[src/rtl/hazard_controller.sv]
// Execute-stage hazard sequencer: per-operand forwarding selects, load-use
// stall insertion, multi-cycle front-end squash after a taken branch/jump,
// and saturating stall/flush event counters for performance debug.
module hazard_controller #(
    parameter int FLUSH_CYCLES = 2,
    parameter int CNT_W        = 32
) (
    input  logic             clock,
    input  logic             reset,
    input  logic             id_valid_ip,
    input  logic [4:0]       id_rs1_addr_ip,
    input  logic             id_rs1_used_ip,
    input  logic [4:0]       id_rs2_addr_ip,
    input  logic             id_rs2_used_ip,
    input  logic [4:0]       ex_rd_addr_ip,
    input  logic             ex_reg_write_ip,
    input  logic             ex_is_load_ip,
    input  logic [4:0]       mem_rd_addr_ip,
    input  logic             mem_reg_write_ip,
    input  logic             flush_en_ip,
    output logic [1:0]       fa_mux_op,
    output logic [1:0]       fb_mux_op,
    output logic             stall_op,
    output logic             bubble_op,
    output logic             squash_op,
    output logic [CNT_W-1:0] stall_count_op,
    output logic [CNT_W-1:0] flush_count_op
);

    // forward_mux_code values seen by the EX operand muxes
    localparam logic [1:0] NO_FORWARD_SELECT = 2'd0;
    localparam logic [1:0] EX_RESULT_SELECT  = 2'd1;
    localparam logic [1:0] MEM_RESULT_SELECT = 2'd2;

    // Counter holds the number of squash cycles still owed after the current one.
    localparam int CW = (FLUSH_CYCLES > 1) ? $clog2(FLUSH_CYCLES) : 1;
    localparam logic [CW-1:0] CNT_RELOAD = CW'(FLUSH_CYCLES - 1);
    localparam logic [CW-1:0] CNT_ONE    = CW'(1);

    typedef enum logic [1:0] {
        ST_RUN      = 2'd0,
        ST_LU_STALL = 2'd1,
        ST_FLUSH    = 2'd2
    } state_t;

    state_t           state_reg, state_next;
    logic [CW-1:0]    cnt_reg, cnt_next;
    logic [CNT_W-1:0] stall_count_reg, flush_count_reg;

    logic stall_comb, bubble_comb, squash_comb;
    logic stall_evt, flush_evt;

    // Operand 0 is rs1 (A side), operand 1 is rs2 (B side).
    logic [1:0][4:0] src_addr;
    logic [1:0]      src_used;
    logic [1:0]      ex_match;
    logic [1:0]      mem_match;
    logic [1:0][1:0] fwd_sel;
    logic [1:0][1:0] fwd_reg;
    logic            hazard;

    assign src_addr[0] = id_rs1_addr_ip;
    assign src_addr[1] = id_rs2_addr_ip;
    assign src_used[0] = id_rs1_used_ip;
    assign src_used[1] = id_rs2_used_ip;

    generate
        for (genvar gi = 0; gi < 2; gi++) begin : g_operand
            // Producer matches require a real write to a non-zero register.
            assign ex_match[gi]  = src_used[gi] & ex_reg_write_ip &
                                   (ex_rd_addr_ip == src_addr[gi]) &
                                   (ex_rd_addr_ip != 5'd0);
            assign mem_match[gi] = src_used[gi] & mem_reg_write_ip &
                                   (mem_rd_addr_ip == src_addr[gi]) &
                                   (mem_rd_addr_ip != 5'd0);

            // The EX producer is younger, so its value wins over MEM.
            assign fwd_sel[gi] = ex_match[gi]  ? EX_RESULT_SELECT  :
                                 mem_match[gi] ? MEM_RESULT_SELECT :
                                                 NO_FORWARD_SELECT;

            // Register the select into the EX cycle; a bubbled or squashed
            // instruction never forwards.
            always_ff @(posedge clock or negedge reset) begin
                if (!reset) begin
                    fwd_reg[gi] <= NO_FORWARD_SELECT;
                end else if (bubble_comb) begin
                    fwd_reg[gi] <= NO_FORWARD_SELECT;
                end else begin
                    fwd_reg[gi] <= fwd_sel[gi];
                end
            end
        end
    endgenerate

    // A load in EX feeding either source of a valid ID instruction must wait.
    assign hazard = id_valid_ip & ex_is_load_ip & (|ex_match);

    // Next-state and control outputs; flush always beats load-use.
    always_comb begin
        state_next  = state_reg;
        cnt_next    = cnt_reg;
        stall_comb  = 1'b0;
        bubble_comb = 1'b0;
        squash_comb = 1'b0;
        stall_evt   = 1'b0;
        flush_evt   = 1'b0;
        case (state_reg)
            // LU_STALL lasts one cycle: EX now holds the bubble, so it
            // re-evaluates exactly like RUN.
            ST_RUN, ST_LU_STALL: begin
                if (flush_en_ip) begin
                    squash_comb = 1'b1;
                    bubble_comb = 1'b1;
                    flush_evt   = 1'b1;
                    if (FLUSH_CYCLES > 1) begin
                        state_next = ST_FLUSH;
                        cnt_next   = CNT_RELOAD;
                    end else begin
                        state_next = ST_RUN;
                    end
                end else if (hazard) begin
                    stall_comb  = 1'b1;
                    bubble_comb = 1'b1;
                    stall_evt   = 1'b1;
                    state_next  = ST_LU_STALL;
                end else begin
                    state_next = ST_RUN;
                end
            end
            ST_FLUSH: begin
                squash_comb = 1'b1;
                bubble_comb = 1'b1;
                if (flush_en_ip) begin
                    // A fresh redirect restarts the squash window.
                    flush_evt  = 1'b1;
                    cnt_next   = CNT_RELOAD;
                    state_next = ST_FLUSH;
                end else if (cnt_reg <= CNT_ONE) begin
                    cnt_next   = '0;
                    state_next = ST_RUN;
                end else begin
                    cnt_next = cnt_reg - CNT_ONE;
                end
            end
            default: begin
                state_next = ST_RUN;
                cnt_next   = '0;
            end
        endcase
    end

    // State and squash-window counter.
    always_ff @(posedge clock or negedge reset) begin
        if (!reset) begin
            state_reg <= ST_RUN;
            cnt_reg   <= '0;
        end else begin
            state_reg <= state_next;
            cnt_reg   <= cnt_next;
        end
    end

    // Saturating performance counters, bumped on the edge the event is taken.
    always_ff @(posedge clock or negedge reset) begin
        if (!reset) begin
            stall_count_reg <= '0;
            flush_count_reg <= '0;
        end else begin
            if (stall_evt && (stall_count_reg != {CNT_W{1'b1}})) begin
                stall_count_reg <= stall_count_reg + 1'b1;
            end
            if (flush_evt && (flush_count_reg != {CNT_W{1'b1}})) begin
                flush_count_reg <= flush_count_reg + 1'b1;
            end
        end
    end

    // Controls are forced low while reset is held so the pipeline is quiet.
    assign stall_op       = reset & stall_comb;
    assign bubble_op      = reset & bubble_comb;
    assign squash_op      = reset & squash_comb;
    assign fa_mux_op      = fwd_reg[0];
    assign fb_mux_op      = fwd_reg[1];
    assign stall_count_op = stall_count_reg;
    assign flush_count_op = flush_count_reg;

endmodule

[config.mk]
export PLATFORM = asap7
export DESIGN_NAME = hazard_controller
export DESIGN_NICKNAME = d
export VERILOG_FILES = /design/src/rtl/hazard_controller.sv
export SDC_FILE = /design/constraint.sdc
export NUM_CORES = 1
export LEC_CHECK = 0
export ABC_AREA = 0
export BUFFER_PORTS_ARGS = -buffer_cell BUFx4_ASAP7_75t_R
export CAP_MARGIN = 10
export CORE_AREA = 0.5 0.5 10.9 11.1
export CORNER = BC
export CTS_CLUSTER_SIZE = 16
export DETAILED_ROUTE_END_ITERATION = 8
export DIE_AREA = 0 0 11.4 11.6
export GPL_TIMING_DRIVEN = 0
export PLACE_DENSITY = 0.93
export SLEW_MARGIN = 30
export SYNTH_ARGS = -nofsm -noshare
export SYNTH_HDL_FRONTEND = slang
export SYNTH_SLANG_ARGS = --single-unit
[constraint.sdc]
# times in ps, capacitances in fF
create_clock -name clock -period 385 [get_ports clock]
set_input_delay 57.75 -clock clock [delete_from_list [all_inputs] [get_ports clock]]
set_output_delay 57.75 -clock clock [all_outputs]
set_load 5 [all_outputs]
* Word-level counts from Yosys, hierarchy flattened *
Cells that the tools add are included.

storage, ports and cells
  register bits after elaboration = 70
  latch bits = 0
  bits in writable memories = 0
  ROM bits = 0
  logic and storage cells = 58
  memories = 0

operators by class
  $add $sub $neg = 2
  $mul = 0
  div/mod/pow operators = 0
  order comparisons = 0
  eq/ne operators = 8
  shifts and indexed selects = 0
  mux-type cells = 18
  bitwise operators = 17
  reduce and logical (&&, ||, !) cells = 8

operator list
  operator                 number
  $add A32 B1 Y32 const B  2
  $ne A32 B32 Y1 const B   2
  $eq A5 B5 Y1             4
  $and A1 B1 Y1            17
  $mux W2                  8
  $reduce_bool A5 Y1       2
  $mux W1                  7
  $pmux W1 S2              2
  $pmux W2 S2              1
  $reduce_or A2 Y1         2
  $reduce_or A3 Y1         1
  $eq A2 B1 Y1 const B     1
  $eq A2 B2 Y1 const B     1
  $logic_and A1 B1 Y1      2
  $logic_not A2 Y1         1

* Longest topological paths before layout *
Gate-level depths: netlist (run 1).

  depth in word-level cells = 9
  mapped depth = 8
  mapped depth without buffers = 6

* Least setup slack after synthesis (run 1) *
No wires, ideal clock.

  kind = input -> output
  start = input ex_rd_addr_ip[0]
  end = output stall_op
  data arrival time = 207.8 ps
  data required time = 327.2 ps
  path slack = 119.4 ps
  cell stages on the path = 7
  path through = XNOR2x2 -> AND4x1 -> AND3x1 -> OA211x2 -> BUFx2 -> BUFx2 -> AND2x2

between the ends
  word-level cells in the longest chain between the ends = 9
  elaborated cells on any way between the ends = 13

RTL lines
  item                  RTL line  source
  from (decl)           15        input logic [4:0] ex_rd_addr_ip,
  $eq A5 B5 Y1          71        (ex_rd_addr_ip == src_addr[gi]) &
  $and A1 B1 Y1         70        assign ex_match[gi] = src_used[gi] & ex_reg_write_ip &
  $and A1 B1 Y1         71
  $reduce_or A2 Y1 (*)  97        assign hazard = id_valid_ip & ex_is_load_ip & (|ex_match);
  $and A1 B1 Y1 (*)     97
  $mux W1 (*)           122       end else if (hazard) begin
  $mux W1 (*)           112       if (flush_en_ip) begin
  $mux W1 (*)           108       case (state_reg)
  $and A1 B1 Y1 (*)     180       assign stall_op = reset & stall_comb;
  to (decl)             23        output logic stall_op,

Mark *: on every way between the ends. The rest lies on a longest branch, timed or not.

* Worst setup path in the final report (run 1) *
  start = input ex_rd_addr_ip[3]
  end = output stall_op

The elaborated chain is that of the path after synthesis.

==> qor_table.md, run 1 <==
| Parameter | Reported |
| --- | --- |
| Total power after layout | 595 uW |
| Post-layout net count | 606 |
| DPL Wire Length | 868 um |
| Die Area | 132 sq um |
| Drt pass-1 iters | 3 |
| Achievable Freq | 3.18 GHz |
| Setup repair after global routing missed its margin | false |
| Post-synthesis cell type count | 32 |
| MaxCap Viol Count | 0 |
| Reg2Reg Depth | 7 |
| Number of fill cells in the layout | 503 |
| Count of final setup violators | 0 |
| Number of clock sinks | 70 |
| Sequential cell area fraction in the yosys report | 45.4% |
| Clock tree root buffer cell | BUFx2_ASAP7_75t_R |
| Vias in the first global route | 4146 |
| R2R Setup Slk | 116 ps |
| Via count of the routed design | 4165 |
| Total leakage power | 50.0 nW |
| Overall fraction of global-route tracks in use | 10.6% |
| Count of mapped cells out of synthesis | 398 |
| Total area of multi-input combinational cells | 27.5 sq um |
| Routed wire length per instance | 1.67 um |
| M3 track demand over resource | 22.6% |
| Via-to-Cell Ratio | 6.31 |
| Combinational share of power | 25.6% |
| Worst rel slew slack | 48.7% |
| Count of yosys warnings during synthesis | 1 |
| Clock-pin slew on the worst setup and hold paths | 26 ps |
| M2 demand-to-capacity share in global routing | 22.0% |
| FF+latch count, synth | 70 |
| Flip-flop and latch area | 26.5 sq um |
| GRT Residual Overflow | 0 |
| Top_reg_cell synth | DFFASRHQNx1_ASAP7_75t_R |
| Avg Cell Area, Syn | 0.147 sq um |
| Worst path setup slack after routing | 70.9 ps |
| Hold slack final | 25.1 ps |
| Nature of the critical path startpoint | input pin |
| Deepest level of the CTS H-tree | 3 |
| Die span in y | 11.6 um |
| Largest net degree at the start of global routing | 74 |
| Site row count | 39 |
| ANT cells | 0 |
| M4 Resource Use GR | 2.78% |
| Routability-driven placement congestion ratio | 0.545 |
| Global-route wire length before repair | 1.85 mm |
| Transition time at the pin with the least slew margin | 164 ps |
| Number of violations reported at the end of detailed-routing iteration 0 | 96 |
| Crit path time final | 314 ps |
| Part of the total power dissipated in the clock network | 32.8% |
| Final period util | 81.6% |
| Total Wirelength | 1.11 mm |
| Fraction of layout cells with a size suffix above 1 | 40.0% |
| Effective utilization at floorplan | 53.8% |
| CTS tree | done |
| Number of top-level design ports | 100 |
| Result of the run | finished, final reports clean |
| Crit path max fanout | 10 |
| Max stage delay on crit path | 28 ps |
| Hold violation count in the final report | 0 |
| Area delta synth->final | 29.3% |
| Required arrival time at the worst endpoint | 327 ps |
| Internal Power | 401 uW |
| Path category of the worst min-delay check | in -> async |
| Worst slack at placement | 71.6 ps |
| Number of gates resized after CTS | 0 |
| Die W | 11.4 um |
| CTS Hold Buffers Added | 0 |
| Power Density | 7870 nW/um^2 |
| Buffer depth of the longest clock path | 2 |
| Remaining routing DRC violations | 0 |
| Cell breakdown of the critical path | BUFx4 > XNOR2x2 > AND4x1 > AND3x1 > OA211x2 > BUFx2 > BUFx2 > AND2x2 > BUFx4 |
| Clock insertion delay at the later pin of the skew report | 47 ps |
| Layer with the highest usage | M3 |
| Synth Cell Area | 58.4 sq um |
| Top-area cell type share of the netlist area | 45.4% |
| Crit. End Element | primary output |
| Finished Core Util | 69.6% |
| Slew Viols, Final | 0 |
| Sum of negative setup slack | 0 ps |
| Arrival time of the worst setup path | 256 ps |
| Critical setup path kind | in -> out |
| Cell accounting for the most synthesized area | DFFASRHQNx1_ASAP7_75t_R |
| Clock buffer count from CTS | 9 |
| Number of input and output port buffers inserted | 99 |
| Sw Ratio | 32.6% |
| Part of the power in registers | 41.6% |
| Post-CTS setup-driven buffer insertion count | 0 |
| Setup Skew | 4.91 ps |
| Leading cell types by total area after synthesis | DFFASRHQNx1_ASAP7_75t_R, XNOR2x2_ASAP7_75t_R, INVx1_ASAP7_75t_R |
| Core region area | 109 sq um |
| CP max-delay cell | BUFx2_ASAP7_75t_R |
| Final ANT Viol Nets | 0 |
| IR drop worst, VDD | 4270 uV |
| Switching power | 194 uW |
| Share of flip-flops with an asynchronous set or reset | 100% |
## placed cells by master (no fill, tap or decap), drive strengths merged
cell type / count
AND4: 17
INV: 88
OR5: 7
OA31: 1
AND5: 2
NOR3: 3
NOR2: 15
AOI21: 4
AND2: 17
OR2: 5
XNOR2: 63
NAND2: 7
AOI22: 2
OA211: 5
AO21: 4
OR4: 18
NAND3: 1
OA21: 9
AND3: 26
DFFASRHQN: 70
XOR2: 1
OAI22: 1
BUF: 120
AOI221: 1
TIEHI: 70
OR3: 19
OA22: 1
OAI21: 5
## through the flow
step           cells  area, sq um
2_1_floorplan    467         61.5
3_3_place_gp     644         73.8
3_5_place_dp     644         73.8
4_1_cts          660         75.6
5_1_grt          660         75.6
6_report         660         75.6
## critical path: cells and delay by family
kind                   cells  cell delay [ps]
XOR/XNOR                   1               21
AO/OA/AOI/OAI              1               22
AND/OR/NAND/NOR            3               67
buffers and inverters      4               86
## worst paths after layout
kind | from | to
min | reset | stall_count_op[9]
min in group clock | flush_en_ip | state_reg[1]
max | ex_rd_addr_ip[3] | stall_op
min reg2reg | flush_count_op[31] | flush_count_op[31]
max in group asynchronous | reset | flush_count_op[19]
max reg2reg | flush_count_op[0] | flush_count_op[28]
## power groups by stage
stage | clock network (mW) | logic [mW] | registers, mW
2_1_floorplan | 0 | 0.102 | 0.251
3_3_place_gp | 0 | 0.150 | 0.253
3_5_place_dp | 0 | 0.152 | 0.254
4_1_cts | 0.197 | 0.152 | 0.247
5_1_grt | 0.206 | 0.158 | 0.249
6_report | 0.195 | 0.152 | 0.248
## cells in the mapped netlist, types with 2 or more instances
library cell	n
AND2x2_ASAP7_75t_R	17
AND3x1_ASAP7_75t_R	26
AND4x1_ASAP7_75t_R	17
AND5x1_ASAP7_75t_R	2
AO21x1_ASAP7_75t_R	4
AOI21x1_ASAP7_75t_R	4
AOI22x1_ASAP7_75t_R	2
BUFx2_ASAP7_75t_R	7
DFFASRHQNx1_ASAP7_75t_R	70
INVx1_ASAP7_75t_R	85
NAND2x1_ASAP7_75t_R	7
NOR2x1_ASAP7_75t_R	15
NOR3x1_ASAP7_75t_R	3
OA211x2_ASAP7_75t_R	5
OA21x2_ASAP7_75t_R	9
OAI21x1_ASAP7_75t_R	5
OR2x2_ASAP7_75t_R	5
OR3x1_ASAP7_75t_R	15
OR3x4_ASAP7_75t_R	4
OR4x1_ASAP7_75t_R	13
OR4x2_ASAP7_75t_R	5
OR5x1_ASAP7_75t_R	7
XNOR2x2_ASAP7_75t_R	62
## cell type report
cell class | count | share of cell area [%]
multi-input cells | 234 | 36.4
flip-flops and latches | 70 | 35.1
repair buffers | 99 | 13.4
inverters | 85 | 4.92
tie cells | 70 | 4.05
well taps | 78 | 3.01
clock buffers | 13 | 1.95
plain buffers | 8 | 0.868
clock inverters | 3 | 0.347
## kinds of logic (layout without fill, tap and decap cells)
group | after synthesis | count (layout) | synth area share, %
AOI/OAI and AO/OA | 33 | 33 | 6.69
xor gates and xnor gates | 64 | 64 | 17.6
other | 1 | 70 | 0.0749
buffers and inverters | 93 | 208 | 7.49
DFF | 70 | 70 | 45.4
and+or+nand+nor | 137 | 137 | 22.8
## metal layers
| metal | vias to the layer above | wire [um] |
|---|---|---|
| M2 | 2266 | 367 |
| M6 | 0 | 0 |
| M5 | 0 | 50 |
| M1 | 1580 | - |
| M3 | 256 | 590 |
| M7 | - | 0 |
| M4 | 63 | 97 |
Note: power is estimated with default switching activity, not from simulation.
==> run 2: changes to the inputs <==
ABC_AREA = 1   (was 0)
CORE_AREA = 0.5 0.5 13.1 13.3   (was 0.5 0.5 10.9 11.1)
DIE_AREA = 0 0 13.6 13.8   (was 0 0 11.4 11.6)
PLACE_DENSITY = 0.9   (was 0.93)
clock period = 260 ps   (was 385 ps; I/O delays follow)
==> qor_table.md, run 2 <==
| Parameter | Reported |
| --- | --- |
| Result of the run | finished, final reports clean |
| Fraction of synthesized cell area in xor and xnor cells | 9.72% |
| Count of mapped cells out of synthesis | 648 |
| R2R Setup Slk | 12 ps |
| Die Area | 188 sq um |
| Site row count | 47 |
| CP max-delay cell | XNOR2x2_ASAP7_75t_R |
| Cell types with the highest counts after synthesis | NAND2x1_ASAP7_75t_R, INVx1_ASAP7_75t_R, NOR2x1_ASAP7_75t_R, DFFASRHQNx1_ASAP7_75t_R, XOR2x2_ASAP7_75t_R |
| Power Density | 10100 nW/um^2 |
| Buffer depth of the longest clock path | 2 |
| Hold violation count in the final report | 0 |
| Slew Viols, Final | 0 |
| Cell with the most instances on the worst path | NAND2x1_ASAP7_75t_R |
| Sequential cell area fraction in the yosys report | 32.3% |
| Arrival time of the worst setup path | 213 ps |
| Setup repair after global routing missed its margin | false |
| Achievable Freq | 3.97 GHz |
| MaxCap Viol Count | 0 |
| Nature of the critical path startpoint | input pin |
| Global-route wire length before repair | 2.42 mm |
| Routability-driven placement congestion ratio | 0.544 |
| Setup Skew | 3.36 ps |
| Number of violations reported at the end of detailed-routing iteration 0 | 121 |
| Clock tree root buffer cell | BUFx4_ASAP7_75t_R |
| Post-synthesis cell type count | 30 |
| Synth Cell Area | 82.0 sq um |
| Flip-flop and latch area | 26.5 sq um |
| Final ANT Viol Nets | 0 |
| Area delta synth->final | 21.7% |
| Count of final setup violators | 0 |
| Cell breakdown of the critical path | BUFx4 > XNOR2x2 > NAND2x1 > INVx1 > NAND2x1 > NOR2x1 > OAI21x1 > NAND2x1 > NAND2x1 > NOR2x1 > BUFx4 |
| Simple logic cell fraction of the synthesized area | 41.9% |
| CTS tree | done |
| CTS Hold Buffers Added | 0 |
| Total area of multi-input combinational cells | 48.0 sq um |
| Effective utilization at floorplan | 51.6% |
| Top-area cell type share of the netlist area | 32.3% |
| Overall fraction of global-route tracks in use | 10.0% |
| Total Wirelength | 1.44 mm |
| Die W | 13.6 um |
| DPL Wire Length | 1.13 mm |
| Top_reg_cell synth | DFFASRHQNx1_ASAP7_75t_R |
| Worst reg2reg endpoint | stall_count_op[13] |
| Total leakage power | 56.6 nW |
| Number of clock sinks | 70 |
| Post-CTS setup-driven buffer insertion count | 0 |
| Deepest level of the CTS H-tree | 3 |
| Core region area | 159 sq um |
| Adder-cell area share of the yosys netlist | 0% |
| Avg Cell Area, Syn | 0.127 sq um |
| Number of fill cells in the layout | 849 |
| Clock insertion delay at the later pin of the skew report | 47 ps |
| Routed wire length per instance | 1.56 um |
| IR drop worst, VDD | 4270 uV |
| Buffering stage count on the worst path with inverters included | 3 |
| Die span in y | 13.8 um |
| Vias in the first global route | 5430 |
| Fraction of layout cells with a size suffix above 1 | 29.7% |
| Most frequent cells in the layout | NAND2x1_ASAP7_75t_R, BUFx4_ASAP7_75t_R, INVx1_ASAP7_75t_R |
| Share of flip-flops with an asynchronous set or reset | 100% |
| Crit path time final | 252 ps |
| Count of yosys warnings during synthesis | 1 |
| Sum of negative setup slack | 0 ps |
| Critical setup path kind | in -> out |
| Leading cell types by total area after synthesis | DFFASRHQNx1_ASAP7_75t_R, NAND2x1_ASAP7_75t_R, NOR2x1_ASAP7_75t_R |
| Largest net degree at the start of global routing | 73 |
| Crit. End Element | primary output |
| Reg2Reg Depth | 9 |
| Path category of the worst min-delay check | in -> async |
| Worst rel slew slack | 50.7% |
| Number of input and output port buffers inserted | 98 |
| Dominant combinational cell family by area after synthesis | simple AND/OR/NAND/NOR gates |
| Via-to-Cell Ratio | 5.98 |
| Cell accounting for the most synthesized area | DFFASRHQNx1_ASAP7_75t_R |
| Cell type group with the largest total delay on the critical path | simple AND/OR/NAND/NOR gates |
| ANT cells | 0 |
| Post-layout net count | 855 |
| Required arrival time at the worst endpoint | 221 ps |
| Transition time at the pin with the least slew margin | 158 ps |
| Area fraction in compound gates after synthesis | 6.84% |
| Finished Core Util | 62.8% |
| Remaining routing DRC violations | 0 |
| Clock buffer count from CTS | 9 |
| Via count of the routed design | 5534 |
| Crit path max fanout | 3 |
| GRT Residual Overflow | 0 |
| Number of gates resized after CTS | 0 |
| FF-to-FF Start | stall_count_op[0] |
| Most common cell after layout, fill and taps aside | NAND2x1_ASAP7_75t_R |
| Number of top-level design ports | 100 |
| Final period util | 96.8% |
| FF+latch count, synth | 70 |
| Drt pass-1 iters | 3 |
| Most numerous cell in the Yosys netlist | NAND2x1_ASAP7_75t_R |
| Clock-pin slew on the worst setup and hold paths | 17 ps |
| Max stage delay on crit path | 26 ps |
-- run 2: changes by cell type after synthesis, moves of 16 or more --
cell and change:
INVx1_ASAP7_75t_R +18, NOR2x2_ASAP7_75t_R +16, XNOR2x2_ASAP7_75t_R -52, NOR2x1_ASAP7_75t_R +62, XOR2x2_ASAP7_75t_R +30, AOI21x1_ASAP7_75t_R +23, NAND2x1_ASAP7_75t_R +147, INVx2_ASAP7_75t_R +19
-- run 2: where the power goes --
part           leakage, nW  switching (mW)  internal, mW
Clock                 1.71           0.147         0.193
Sequential            7.32          0.0344         0.305
Combinational         47.6           0.192         0.142
-- run 2: area by class of cell --
| cell class | count | share of cell area, % |
|---|---|---|
| Timing Repair Buffer | 98 | 10.0 |
| Sequential cell | 70 | 26.6 |
| Tie cell | 70 | 3.07 |
| Clock buffer | 15 | 1.99 |
| Inverter | 122 | 5.62 |
| Multi-Input combinational cell | 440 | 48.1 |
| Clock inverter | 1 | 0.0876 |
| Buffer | 15 | 1.85 |
| Tap cell | 94 | 2.74 |
-- run 2: worst max path at each step --
| stage | slack (ps) | cells after the start | to | start |
|---|---|---|---|---|
| 2_1_floorplan | 37 | 9 | stall_count_op[13] | stall_count_op[0] |
| 3_3_place_gp | 8 | 11 | bubble_op | ex_rd_addr_ip[3] |
| 3_5_place_dp | 8 | 11 | bubble_op | ex_rd_addr_ip[3] |
| 4_1_cts | 7 | 11 | bubble_op | ex_rd_addr_ip[3] |
| 5_1_grt | 0.6 | 11 | bubble_op | ex_rd_addr_ip[3] |
| 6_report | 8 | 11 | bubble_op | ex_rd_addr_ip[3] |
-- run 2: logic make-up (layout without fill, tap and decap cells) --
logic type | after synthesis | after routing
xor gates and xnor gates | 49 | 49
AOI/OAI and AO/OA | 48 | 48
other | 1 | 70
DFF | 70 | 70
and+or+nand+nor | 343 | 343
buffers and inverters | 137 | 251
-- run 2: routing by layer --
| layer | up-vias | track usage [%] | wire length [um] |
|---|---|---|---|
| M7 | - | 0 | 0 |
| M6 | 0 | 0 | 0 |
| M5 | 0 | 3.23 | 45 |
| M4 | 55 | 3.03 | 152 |
| M3 | 287 | 19.6 | 710 |
| M2 | 2988 | 23.3 | 530 |
| M1 | 2204 | - | - |
-- run 2: worst reg2reg max path, stage by stage (launching register included) --
cell                     delay, ps
DFFASRHQNx1_ASAP7_75t_R         58
NOR2x2_ASAP7_75t_R              21
NAND2x2_ASAP7_75t_R             20
NOR2x2_ASAP7_75t_R              17
NAND3x2_ASAP7_75t_R             22
NOR3x2_ASAP7_75t_R              22
NOR3x2_ASAP7_75t_R              15
BUFx2_ASAP7_75t_R               30
NAND2x1_ASAP7_75t_R             21
NAND2x2_ASAP7_75t_R             10
-- run 2: stage by stage --
step / setup WS, ps / hold WS, ps / instance area, sq um / power (mW) / std cells
global route: 0.560 / 7.28 / 99.9 / 1.05 / 925
global placement: 7.57 / 36.8 / 97.8 / 0.679 / 909
CTS: 6.80 / 8.55 / 99.9 / 1.02 / 925
finish: 8.20 / 4.85 / 99.9 / 1.01 / 925
detailed placement: 7.60 / 37.7 / 97.8 / 0.682 / 909
floorplan: 36.8 / 22.1 / 85.1 / 0.581 / 717
==> run 3: changes to the inputs <==
CELL_PAD_IN_SITES_DETAIL_PLACEMENT = 0   (was default)
CELL_PAD_IN_SITES_GLOBAL_PLACEMENT = 2   (was default)
CORE_AREA = 0.5 0.5 16.2 16.4   (was 0.5 0.5 13.1 13.3)
DIE_AREA = 0 0 16.7 16.9   (was 0 0 13.6 13.8)
==> qor_table.md, run 3 (synthesis gave the netlist of run 2 again) <==
| Parameter | Reported |
| --- | --- |
| Result of the run | finished, final reports clean |
| Buffer depth of the longest clock path | 2 |
| Crit path max fanout | 10 |
| Critical setup path kind | reg -> reg |
| Crit path time final | 247 ps |
| Drt pass-1 iters | 4 |
| Remaining routing DRC violations | 0 |
| Power Density | 9650 nW/um^2 |
| Effective utilization at floorplan | 33.5% |
| Die span in y | 16.9 um |
| Slew Viols, Final | 0 |
| Fraction of layout cells with a size suffix above 1 | 29.8% |
| Deepest level of the CTS H-tree | 3 |
| Total leakage power | 56.4 nW |
| Count of final setup violators | 0 |
| MaxCap Viol Count | 0 |
| CTS tree | done |
| Routability-driven placement congestion ratio | 0.532 |
| Number of input and output port buffers inserted | 98 |
| Post-CTS setup-driven buffer insertion count | 0 |
| Transition time at the pin with the least slew margin | 151 ps |
| CP max-delay cell | DFFASRHQNx1_ASAP7_75t_R |
| Hold violation count in the final report | 0 |
| Clock tree root buffer cell | BUFx4_ASAP7_75t_R |
| Sum of negative setup slack | 0 ps |
| Via-to-Cell Ratio | 5.65 |
| Worst slack at placement | 5.58 ps |
| Number of clock sinks | 70 |
| Total Wirelength | 1.52 mm |
| Number of gates resized after CTS | 0 |
| Cell breakdown of the critical path | NOR2x2 > NAND2x2 > NOR2x2 > NAND3x2 > NOR3x2 > NOR3x2 > BUFx2 > NAND2x1 > NAND2x2 |
| Most common cell after layout, fill and taps aside | NAND2x1_ASAP7_75t_R |
| Largest net degree at the start of global routing | 73 |
| Clock buffer count from CTS | 9 |
| Arrival time of the worst setup path | 281 ps |
| Setup Skew | 3.87 ps |
| Flip-flop and latch area | 26.5 sq um |
| Max stage delay on crit path | 59 ps |
| Post-layout net count | 856 |
| Setup repair after global routing missed its margin | false |
| Via count of the routed design | 5354 |
| Vias in the first global route | 5165 |
| Nature of the critical path startpoint | register |
| GRT Residual Overflow | 0 |
| Core region area | 245 sq um |
| Clock-pin slew on the worst setup and hold paths | 16 ps |
| Finished Core Util | 40.9% |
| Most frequent cells in the layout | NAND2x1_ASAP7_75t_R, BUFx4_ASAP7_75t_R, INVx1_ASAP7_75t_R |
| Total area of multi-input combinational cells | 48.0 sq um |
| Crit. End Element | register |
| CTS Hold Buffers Added | 0 |
| ANT cells | 0 |
| IR drop worst, VDD | 6040 uV |
| Site row count | 58 |
| Worst rel slew slack | 52.7% |
| Number of fill cells in the layout | 1323 |
| Clock insertion delay at the later pin of the skew report | 48 ps |
| Die Area | 282 sq um |
| R2R Setup Slk | 13 ps |
| Routed wire length per instance | 1.60 um |
| Number of violations reported at the end of detailed-routing iteration 0 | 50 |
| Die W | 16.7 um |
| Worst path setup slack after routing | 13.1 ps |
| Final ANT Viol Nets | 0 |
| Area delta synth->final | 22.2% |
| Overall fraction of global-route tracks in use | 6.87% |
| Achievable Freq | 4.05 GHz |
| Number of top-level design ports | 100 |
| DPL Wire Length | 1.22 mm |
| Path category of the worst min-delay check | in -> reg |
| Required arrival time at the worst endpoint | 294 ps |
| Buffering stage count on the worst path with inverters included | 1 |
| Global-route wire length before repair | 2.48 mm |
| Final period util | 95.0% |
| Cell type group with the largest total delay on the critical path | simple AND/OR/NAND/NOR gates |
-- run 3: stage by stage --
step / hold WS [ps] / power [mW] / instances / cell area (sq um)
floorplan: 22.1 / 0.581 / 717 / 85.1
finish: 10.8 / 0.967 / 948 / 100
global placement: 37.1 / 0.685 / 931 / 98.4
CTS: 8.56 / 0.980 / 947 / 100
detailed placement: 37.5 / 0.687 / 931 / 98.4
global route: 6.93 / 1.01 / 948 / 100
-- run 3: per-layer routing --
metal  vias up  global-route usage, %  wire (um)
M1        2207                      -          -
M2        2895                   16.2        648
M3         194                   13.0        716
M4          58                   2.20        110
M5           0                   2.28         44
M6           0                      0          0
M7           -                      0          0
-- run 3: layout make-up --
cell class	instances	share of cell area, %
Tie cell	70	3.05
Buffer	15	1.85
Timing Repair Buffer	99	10.1
Tap cell	116	3.37
Clock inverter	2	0.175
Inverter	122	5.60
Sequential cell	70	26.5
Clock buffer	14	1.54
Multi-Input combinational cell	440	47.9
-- run 3: power by group --
part	switching, mW	leakage (nW)	total (mW)	internal (mW)
clock network	0.148	1.33	0.293	0.145
registers	0.0341	7.32	0.339	0.304
logic	0.194	47.7	0.336	0.142
-- run 3: worst paths after layout --
path                                    startpoint                 end  depth (start not counted)
max in group asynchronous                    reset  stall_count_op[27]                          1
worst min register to register  flush_count_op[31]  flush_count_op[31]                          1
min in group asynchronous                    reset  flush_count_op[16]                          1
worst max-delay path             stall_count_op[0]  stall_count_op[10]                          9
worst max register to register   stall_count_op[0]  stall_count_op[10]                          9
worst min-delay path                   flush_en_ip        state_reg[1]                          2
-- run 3: worst reg2reg max path: stages (launching register included) --
cell and delay, ps:
DFFASRHQNx1_ASAP7_75t_R 59, NOR2x2_ASAP7_75t_R 21, NAND2x2_ASAP7_75t_R 20, NOR2x2_ASAP7_75t_R 16
NAND3x2_ASAP7_75t_R 22, NOR3x2_ASAP7_75t_R 23, NOR3x2_ASAP7_75t_R 14, BUFx2_ASAP7_75t_R 30
NAND2x1_ASAP7_75t_R 20, NAND2x2_ASAP7_75t_R 9
